`config.mk`:
```
export PLATFORM = asap7
export DESIGN_NAME = btn_debounce_encoder
export DESIGN_NICKNAME = d
export VERILOG_FILES = /design/src/rtl/btn_debounce_encoder.sv
export SDC_FILE = /design/constraint.sdc
export NUM_CORES = 1
export LEC_CHECK = 0
export BUFFER_PORTS_ARGS = -buffer_cell BUFx4_ASAP7_75t_R
export CORE_AREA = 3 3 10.1 10.3
export CORNER = BC
export DETAILED_ROUTE_END_ITERATION = 6
export DIE_AREA = 0 0 13.1 13.3
export PLACE_DENSITY = 0.8
export SLEW_MARGIN = 20
export SYNTH_ARGS = -nofsm -noshare
export SYNTH_HDL_FRONTEND = slang
export SYNTH_SLANG_ARGS = --single-unit
```
`constraint.sdc`:
```
# times in ps, capacitances in fF
create_clock -name clk_tick -period 300 [get_ports clk_tick]
set_input_delay 30 -clock clk_tick [delete_from_list [all_inputs] [get_ports clk_tick]]
set_output_delay 30 -clock clk_tick [all_outputs]
set_load 3 [all_outputs]
```
`src/rtl/btn_debounce_encoder.sv`:
```
// Four-button synchronizer, debouncer and one-hot encoder feeding the game FSM.
// Emits exactly one registered btn_valid pulse per clean single-button press; chords are locked out.
module btn_debounce_encoder #(
  parameter int DEBOUNCE = 50000,
  parameter int CNT_W    = 16
) (
  input  logic       clk_tick,
  input  logic       reset,
  input  logic [3:0] btn_raw,
  input  logic       armed,
  output logic       btn_valid,
  output logic [1:0] btn_val,
  output logic       dropped,
  output logic       chord,
  output logic [2:0] state
);

  typedef enum logic [2:0] {
    ST_IDLE    = 3'd0,
    ST_PRESS   = 3'd1,
    ST_HELD    = 3'd2,
    ST_RELEASE = 3'd3,
    ST_LOCKOUT = 3'd4
  } state_t;

  localparam logic [CNT_W-1:0] LP_CNT_LAST = CNT_W'(DEBOUNCE - 1);
  localparam logic [CNT_W-1:0] LP_CNT_ONE  = CNT_W'(1);

  function automatic logic [1:0] f_index(input logic [3:0] onehot);
    logic [1:0] v_idx;
    case (onehot)
      4'b0001: v_idx = 2'd0;
      4'b0010: v_idx = 2'd1;
      4'b0100: v_idx = 2'd2;
      4'b1000: v_idx = 2'd3;
      default: v_idx = 2'd0;
    endcase
    return v_idx;
  endfunction

  logic [3:0]       r_sync1;
  logic [3:0]       r_sync2;
  state_t           r_state;
  state_t           w_state_nxt;
  logic [CNT_W-1:0] r_cnt;
  logic [CNT_W-1:0] w_cnt_nxt;
  logic [3:0]       r_pattern;
  logic [3:0]       w_pattern_nxt;
  logic             r_btn_valid;
  logic             w_btn_valid_nxt;
  logic [1:0]       r_btn_val;
  logic [1:0]       w_btn_val_nxt;
  logic             r_dropped;
  logic             w_dropped_nxt;
  logic             r_chord;
  logic             w_chord_nxt;
  logic             w_none;
  logic             w_onehot;
  logic             w_multi;

  assign w_none   = (r_sync2 == 4'b0000);
  assign w_onehot = !w_none && ((r_sync2 & (r_sync2 - 4'd1)) == 4'b0000);
  assign w_multi  = !w_none && !w_onehot;

  // Two-flop synchronizer per button; only r_sync2 is consumed downstream.
  always_ff @(posedge clk_tick or posedge reset) begin
    if (reset) begin
      r_sync1 <= 4'b0000;
      r_sync2 <= 4'b0000;
    end else begin
      r_sync1 <= btn_raw;
      r_sync2 <= r_sync1;
    end
  end

  // Next-state and next-output logic of the qualification FSM.
  always_comb begin
    w_state_nxt     = r_state;
    w_cnt_nxt       = r_cnt;
    w_pattern_nxt   = r_pattern;
    w_btn_valid_nxt = 1'b0;
    w_btn_val_nxt   = r_btn_val;
    w_dropped_nxt   = 1'b0;
    w_chord_nxt     = 1'b0;
    case (r_state)
      ST_IDLE: begin
        if (w_onehot) begin
          w_state_nxt   = ST_PRESS;
          w_pattern_nxt = r_sync2;
          w_cnt_nxt     = '0;
        end else if (w_multi) begin
          w_state_nxt = ST_LOCKOUT;
          w_chord_nxt = 1'b1;
        end else begin
          w_state_nxt = ST_IDLE;
        end
      end
      ST_PRESS: begin
        if (w_multi) begin
          w_state_nxt = ST_LOCKOUT;
          w_chord_nxt = 1'b1;
        end else if (w_none) begin
          w_state_nxt = ST_IDLE;
        end else if (r_sync2 == r_pattern) begin
          if (r_cnt == LP_CNT_LAST) begin
            w_state_nxt = ST_HELD;
            if (armed) begin
              w_btn_valid_nxt = 1'b1;
              w_btn_val_nxt   = f_index(r_pattern);
            end else begin
              w_dropped_nxt = 1'b1;
            end
          end else begin
            w_cnt_nxt = r_cnt + LP_CNT_ONE;
          end
        end else begin
          // A different single button restarts qualification on that button.
          w_pattern_nxt = r_sync2;
          w_cnt_nxt     = '0;
        end
      end
      ST_HELD: begin
        if (w_none) begin
          w_state_nxt = ST_RELEASE;
          w_cnt_nxt   = '0;
        end else begin
          w_state_nxt = ST_HELD;
        end
      end
      ST_RELEASE: begin
        if (!w_none) begin
          w_state_nxt = ST_HELD;
        end else if (r_cnt == LP_CNT_LAST) begin
          w_state_nxt = ST_IDLE;
        end else begin
          w_cnt_nxt = r_cnt + LP_CNT_ONE;
        end
      end
      ST_LOCKOUT: begin
        if (w_none) begin
          w_state_nxt = ST_RELEASE;
          w_cnt_nxt   = '0;
        end else begin
          w_state_nxt = ST_LOCKOUT;
        end
      end
      default: begin
        w_state_nxt = ST_IDLE;
        w_cnt_nxt   = '0;
      end
    endcase
  end

  // State, counter and registered outputs.
  always_ff @(posedge clk_tick or posedge reset) begin
    if (reset) begin
      r_state     <= ST_IDLE;
      r_cnt       <= '0;
      r_pattern   <= 4'b0000;
      r_btn_valid <= 1'b0;
      r_btn_val   <= 2'd0;
      r_dropped   <= 1'b0;
      r_chord     <= 1'b0;
    end else begin
      r_state     <= w_state_nxt;
      r_cnt       <= w_cnt_nxt;
      r_pattern   <= w_pattern_nxt;
      r_btn_valid <= w_btn_valid_nxt;
      r_btn_val   <= w_btn_val_nxt;
      r_dropped   <= w_dropped_nxt;
      r_chord     <= w_chord_nxt;
    end
  end

  assign btn_valid = r_btn_valid;
  assign btn_val   = r_btn_val;
  assign dropped   = r_dropped;
  assign chord     = r_chord;
  assign state     = r_state;

endmodule
```
==> results.cfg, run 1 <==
[run_status]
status = finished, final reports clean

[timing]
finalHoldViolCount = 0
rsz0062_at_grt = no
fin_setup_tns_ps = 0
final_max_slew_viol_count = 0
setup_viol = 0
worst_slew_pin_slew_ps = 78.51
fin_ws_ps = 52.46
finalCritPeriodShare_pct = 82.51
clock_skew_ps = 4.779
hold_ws_ps = 5.999
finalCriticalPeriod_ps = 247.5
slew-limit-headroom_pct = 75.46
fmax_mhz = 4040

[power]
power_uw = 556.9
switching_share_pct = 40.51
pwr-share-clk_pct = 18.6
p_leak_nw = 15.79
combPwrFrac_pct = 46.5
switchingPower_uw = 225.6
powerDensity_mw_per_mm2 = 16330
peakVddDrop_mv = 3.299
p_int_uw = 331.3
p_seq_share_pct = 35.0

[placed_design]
placed_cells = 295
port_buffers = 14
dpl-instance-area_um2 = 33.13
dp_hpwl_um = 361
place.gp.congestion = 0.5464
detailedPlace.worstSlack_ps = 56.60

[clock_tree]
cts_sinks = 36
htreeDepth = 2
clk_pin_slew_ps = 22
post_cts.repair.setup_buffers = 0
insertion_delay_ps = 39
cts_root_buf = BUFx2
cts_made_buffers = 5
clock_path_buffers = 2
cts_tree = done

[route]
wire_per_inst_um = 1.524
dr_wl_m4_um = 44
wl_m2_um = 187
drt_iter0_markers = 64
viasPerCell = 6.248
wl_um = 468
drc = 0
routed-via-count = 1918
drt-pass1-iter-count = 4
wl_m3_um = 230
ant_nets = 0

[worst_setup_path]
r2r-start = r_sync2[2]
worst-path-max-fanout = 8
cp.arrival_ps = 272
crit_start = r_sync2[2]
cp.required_ps = 325
cp-end-kind = register
critPathLaunchType = register
crit_type = register to register

[synth]
synth_simple_gate_area_share_pct = 25.71
syn_avg_cell_area_um2 = 0.1468
synth_comb_area_leader = simple AND/OR/NAND/NOR gates
syn_inst = 199
synthXorXnorAreaFrac_pct = 4.993
synth_fa_ha_area_share_pct = 0.4493
syn_area_um2 = 29.20
synth-compound-area-share_pct = 15.58
synth_cell_types = 31
ys.warnings.count = 1
synth-seq-cells = 36
ys_seq_area_share_pct = 46.73

[floorplan]
rows = 26
pin_count = 15
core_um2 = 49.66
start_util_pct = 58.81
dieHeight_um = 13.30
die_x_um = 13.10
dieArea_um2 = 174.2

[cells_and_area]
areaGrowthSynthToFinish_pct = 16.77
num_antenna_cells = 0
final_cells = 307
fin_nets = 261
utilization_pct = 68.67
layout_common_cells = 36 x DFFASRHQNx1, 36 x TIEHIx1, 24 x INVx1, 19 x OR3x1, 14 x BUFx4
drive_above_1_share_pct = 26.27
fin_area_um2 = 34.10

[global_routing]
grt-ovfl-total = 0
grtUsageTotal_pct = 3.407
grt_max_degree = 37
grt_pass1_vias = 1760
grt_pass1_wl_um = 796

[worst_hold_path]
hp-start = btn_raw[3]
min_path_type = input port to register

[flow_run]
drv_cap = 0
-- worst max-delay path, stage by stage, from the launching register on --
cell         delay [ps]
DFFASRHQNx1          63
XNOR2x1              22
OR3x1                28
AND5x2               32
OR4x2                45
XOR2x2               29
AND2x2               14
-- registers in the layout (all words and copies together) (netlist names) --
| signal | cells |
|---|---|
| state | 3 |
| r_pattern | 4 |
| dropped | 1 |
| chord | 1 |
| r_cnt | 16 |
| btn_val | 2 |
| r_sync1 | 4 |
| btn_valid | 1 |
| r_sync2 | 4 |
-- path summary, 6_finish.rpt --
kind / to / cells after the start / slack [ps]
hold reg to reg: r_sync2[2] / 1 / 31
min in group asynchronous: r_cnt[13] / 3 / 21
setup / recovery: r_cnt[8] / 6 / 52
setup reg to reg: r_cnt[8] / 6 / 52
hold / removal: r_sync1[3] / 2 / 6
max in group asynchronous: btn_val[1] / 3 / 259
-- logic make-up (layout without fill, tap and decap cells) --
group | after synthesis | count (layout)
xor+xnor | 9 | 9
fa+ha+maj | 1 | 1
other cells | 1 | 36
simple gates | 79 | 79
flops | 36 | 36
compound gates | 41 | 41
buf+inv | 32 | 53
-- cells in the mapped netlist --
library cell / count / area share [%]
AND2x2: 9 / 2.7
AND3x1: 11 / 3.3
AND3x2: 2 / 0.70
AND4x1: 1 / 0.35
AND5x2: 1 / 1.0
AO21x1: 12 / 3.6
AO31x2: 1 / 0.80
AO32x1: 2 / 0.80
AOI21x1: 7 / 2.8
AOI22x1: 2 / 1.0
BUFx2: 4 / 1.0
BUFx3: 1 / 0.30
BUFx6f: 3 / 1.5
DFFASRHQNx1: 36 / 47
INVx1: 24 / 3.6
MAJx2: 1 / 0.45
NAND2x1: 13 / 3.9
NOR2x1: 7 / 2.1
NOR3x1: 2 / 1.1
OA211x2: 4 / 1.6
OA21x2: 4 / 1.4
OAI21x1: 9 / 3.6
OR2x2: 5 / 1.5
OR3x1: 19 / 5.7
OR3x2: 1 / 0.35
OR4x1: 3 / 1.0
OR4x2: 2 / 0.80
OR5x1: 3 / 1.2
TIEHIx1: 1 / 0.15
XNOR2x1: 1 / 0.60
XOR2x2: 8 / 4.4
-- area by class of cell --
type	instances	area [um2]
fillers	285	15.56
repair buffers	21	1.983
inverters	24	1.050
multi-input cells	130	13.65
clock buffers	8	0.6853
tie cells	36	1.575
flip-flops and latches	36	13.65
well taps	52	1.516
-- timing repair --
| item | in CTS | in global routing |
|---|---|---|
| hold buffers | 4 | 0 |
| resized for setup | 0 | 0 |
| endpoints found under the hold margin | 4 | 0 |
-- metal layers --
layer	GRT usage, %	share of wire [%]	vias up
M1	-	-	747
M2	7.532	40	1081
M5	0.7543	1.3	0
M3	6.589	49	80
M7	0	0	-
M6	0	0	0
M4	1.719	9.4	10
-- power by group through the flow --
stage | Combinational, mW | Clock (mW) | Sequential, mW
5_1_grt | 0.270 | 0.110 | 0.197
4_1_cts | 0.259 | 0.104 | 0.195
3_3_place_gp | 0.257 | 0 | 0.199
3_5_place_dp | 0.258 | 0 | 0.199
2_1_floorplan | 0.234 | 0 | 0.187
6_report | 0.259 | 0.103 | 0.195
No activity file was read; power rests on OpenSTA's default activity.
==> run 2: changes to the inputs <==
--- a/config.mk
+++ b/config.mk
@@ -6,11 +6,11 @@
 export NUM_CORES = 1
 export LEC_CHECK = 0
 export BUFFER_PORTS_ARGS = -buffer_cell BUFx4_ASAP7_75t_R
-export CORE_AREA = 3 3 10.1 10.3
+export CORE_AREA = 3 3 10.5 10.7
 export CORNER = BC
 export DETAILED_ROUTE_END_ITERATION = 6
-export DIE_AREA = 0 0 13.1 13.3
-export PLACE_DENSITY = 0.8
+export DIE_AREA = 0 0 13.5 13.7
+export PLACE_DENSITY = 0.76
 export SLEW_MARGIN = 20
 export SYNTH_ARGS = -nofsm -noshare
 export SYNTH_HDL_FRONTEND = slang
==> constraint.sdc (replaced) <==
# times in ps, capacitances in fF
create_clock -name clk_tick -period 220 [get_ports clk_tick]
set_input_delay 22 -clock clk_tick [delete_from_list [all_inputs] [get_ports clk_tick]]
set_output_delay 22 -clock clk_tick [all_outputs]
set_load 3 [all_outputs]
==> results.cfg, run 2 (same netlist as run 1, synthesis figures left out) <==
[run_status]
status = finished, violations left
violations = setup timing

[global_routing]
grt_max_degree = 37
grt_pass1_wl_um = 883
grt_pass1_vias = 1982
grtUsageTotal_pct = 3.541
grt-ovfl-total = 0

[timing]
clock_skew_ps = 4.203
worst_slew_pin_slew_ps = 77.53
setup_viol = 4
fmax_mhz = 4479
finalCritPeriodShare_pct = 101.5
slew-limit-headroom_pct = 75.77
final_max_slew_viol_count = 0
finalHoldViolCount = 0
finalCriticalPeriod_ps = 223.3
fin_ws_ps = -3.289
rsz0062_at_grt = yes

[worst_setup_path]
crit_family = simple AND/OR/NAND/NOR gates
r2r-start = r_sync2[3]
cp_num_buf_inv = 0
crit_end = r_cnt[8]
critical_path_depth = 6
rr_endpoint = r_cnt[8]
cp.required_ps = 247
rr_worst_depth = 6
crit_slowest_cell = DFFASRHQNx1
worst-path-max-fanout = 8
critPathLaunchType = register
crit_chain = XNOR2x1 > OR3x1 > AND5x2 > OR4x2 > XOR2x2 > AND2x2
rrSetupSlack_ps = -3
cp.arrival_ps = 251
crit_start = r_sync2[3]
max_stage_delay_ps = 61
crit_type = register to register
cp-end-kind = register

[cells_and_area]
drive_above_1_share_pct = 37.67
layout_common_cells = 36 x DFFASRHQNx1, 36 x TIEHIx1, 33 x BUFx3, 23 x INVx1, 17 x OR3x1
num_antenna_cells = 0
fin_nets = 298
fillers = 300
final_cells = 346
largest_register = r_cnt
largest_register_ffs = 16
fin_area_um2 = 37.76
areaGrowthSynthToFinish_pct = 29.30

[route]
routed-via-count = 2042
drc = 0
wire_per_inst_um = 1.488
ant_nets = 0
wl_um = 515
drt_iter0_markers = 48
drt-pass1-iter-count = 3
viasPerCell = 5.902

[placed_design]
place.gp.congestion = 0.5237
placed_cells = 324
dp_hpwl_um = 395.4
port_buffers = 14
dpl-instance-area_um2 = 35.69

[floorplan]
pin_count = 15
die_x_um = 13.50
dieHeight_um = 13.70
rows = 27
core_um2 = 54.33
dieArea_um2 = 185.0
start_util_pct = 53.76

[power]
powerDensity_mw_per_mm2 = 22820
p_leak_nw = 19.89
combPwrFrac_pct = 54.7
pwr-share-clk_pct = 16.9
peakVddDrop_mv = 6.081
p_int_uw = 522.5
p_seq_share_pct = 28.4
switchingPower_uw = 339.1
switching_share_pct = 39.36

[clock_tree]
clk_pin_slew_ps = 27
cts_sinks = 36
htreeDepth = 2
cts_tree = done
cts_root_buf = BUFx2
cts_made_buffers = 5
clock_path_buffers = 2
insertion_delay_ps = 39

[flow_run]
drv_cap = 0

[worst_hold_path]
min_path_type = input port to register
hp-start = btn_raw[3]
[run 2: cell count changes in the layout (fill, tap and decap cells not counted), sizes merged]
cell / before / now
INV: 24 / 26
BUF: 29 / 64
[run 2: stage by stage]
step / setup TNS [ps] / total power, mW / utilization, % / hold WS, ps / worst slack (ps)
after floorplan: -18.26 / 0.5751 / - / 12.03 / -9.143
after global placement: -0.9520 / 0.7028 / 65.70 / 28.31 / -0.9520
after detailed placement: -5.448 / 0.7074 / 65.70 / 28.36 / -3.812
after CTS: -7.743 / 0.8539 / 68.60 / 7.329 / -3.389
after global routing: -65.59 / 0.8941 / 69.51 / 5.462 / -8.686
final: -8.696 / 0.8616 / 69.51 / 8.530 / -3.289
[run 2: area by class of cell]
type | count | area [um2] | share of cell area (%)
multi-input cells | 130 | 13.92 | 36.87
clock inverters | 2 | 0.1750 | 0.4633
well taps | 54 | 1.575 | 4.170
clock buffers | 6 | 0.5395 | 1.429
flip-flops and latches | 36 | 13.65 | 36.14
repair buffers | 58 | 5.263 | 13.94
inverters | 24 | 1.064 | 2.819
tie cells | 36 | 1.575 | 4.170
[run 2: per-layer routing]
layer  vias to the layer above  global-route usage (%)  routed length, um  share of wire, %
M7                           -                       0                  0                 0
M1                         820                       -                  -                 -
M6                           0                       0                  0                 0
M2                        1127                   7.859                202                39
M3                          88                   6.817                250                49
M5                           0                  0.7005                  6               1.2
M4                           7                   1.831                 56                11
[run 2: what timing repair did]
action,CTS,global route
gates cloned,0,1
hold endpoints to repair,5,0
setup endpoints to repair,10,17
gates resized for setup,2,4
pin swaps,5,9
hold buffers,9,0
setup buffers,2,2
[run 2: worst register-to-register path: stages, from the launching register on]
cell and delay (ps):
DFFASRHQNx1 61, XNOR2x1 22, OR3x1 24, AND5x2 20, OR4x2 42, XOR2x2 29
AND2x2 14
[run 2: how the worst min path moves through the flow]
| stage | cells past startpoint | slack, ps | end |
|---|---|---|---|
| after floorplan | 0 | 12 | r_sync1[0] |
| after global placement | 1 | 28 | r_sync1[3] |
| after detailed placement | 1 | 28 | r_sync1[1] |
| after CTS | 3 | 7 | r_sync1[1] |
| after global routing | 3 | 5 | r_sync1[3] |
| final | 3 | 9 | r_sync1[3] |
[run 2: power by group through the flow]
stage / sequential, mW / clock [mW] / combinational, mW
4_1_cts: 0.245 / 0.147 / 0.462
5_1_grt: 0.247 / 0.154 / 0.493
3_3_place_gp: 0.250 / 0 / 0.453
3_5_place_dp: 0.251 / 0 / 0.456
2_1_floorplan: 0.255 / 0 / 0.320
6_report: 0.244 / 0.146 / 0.472
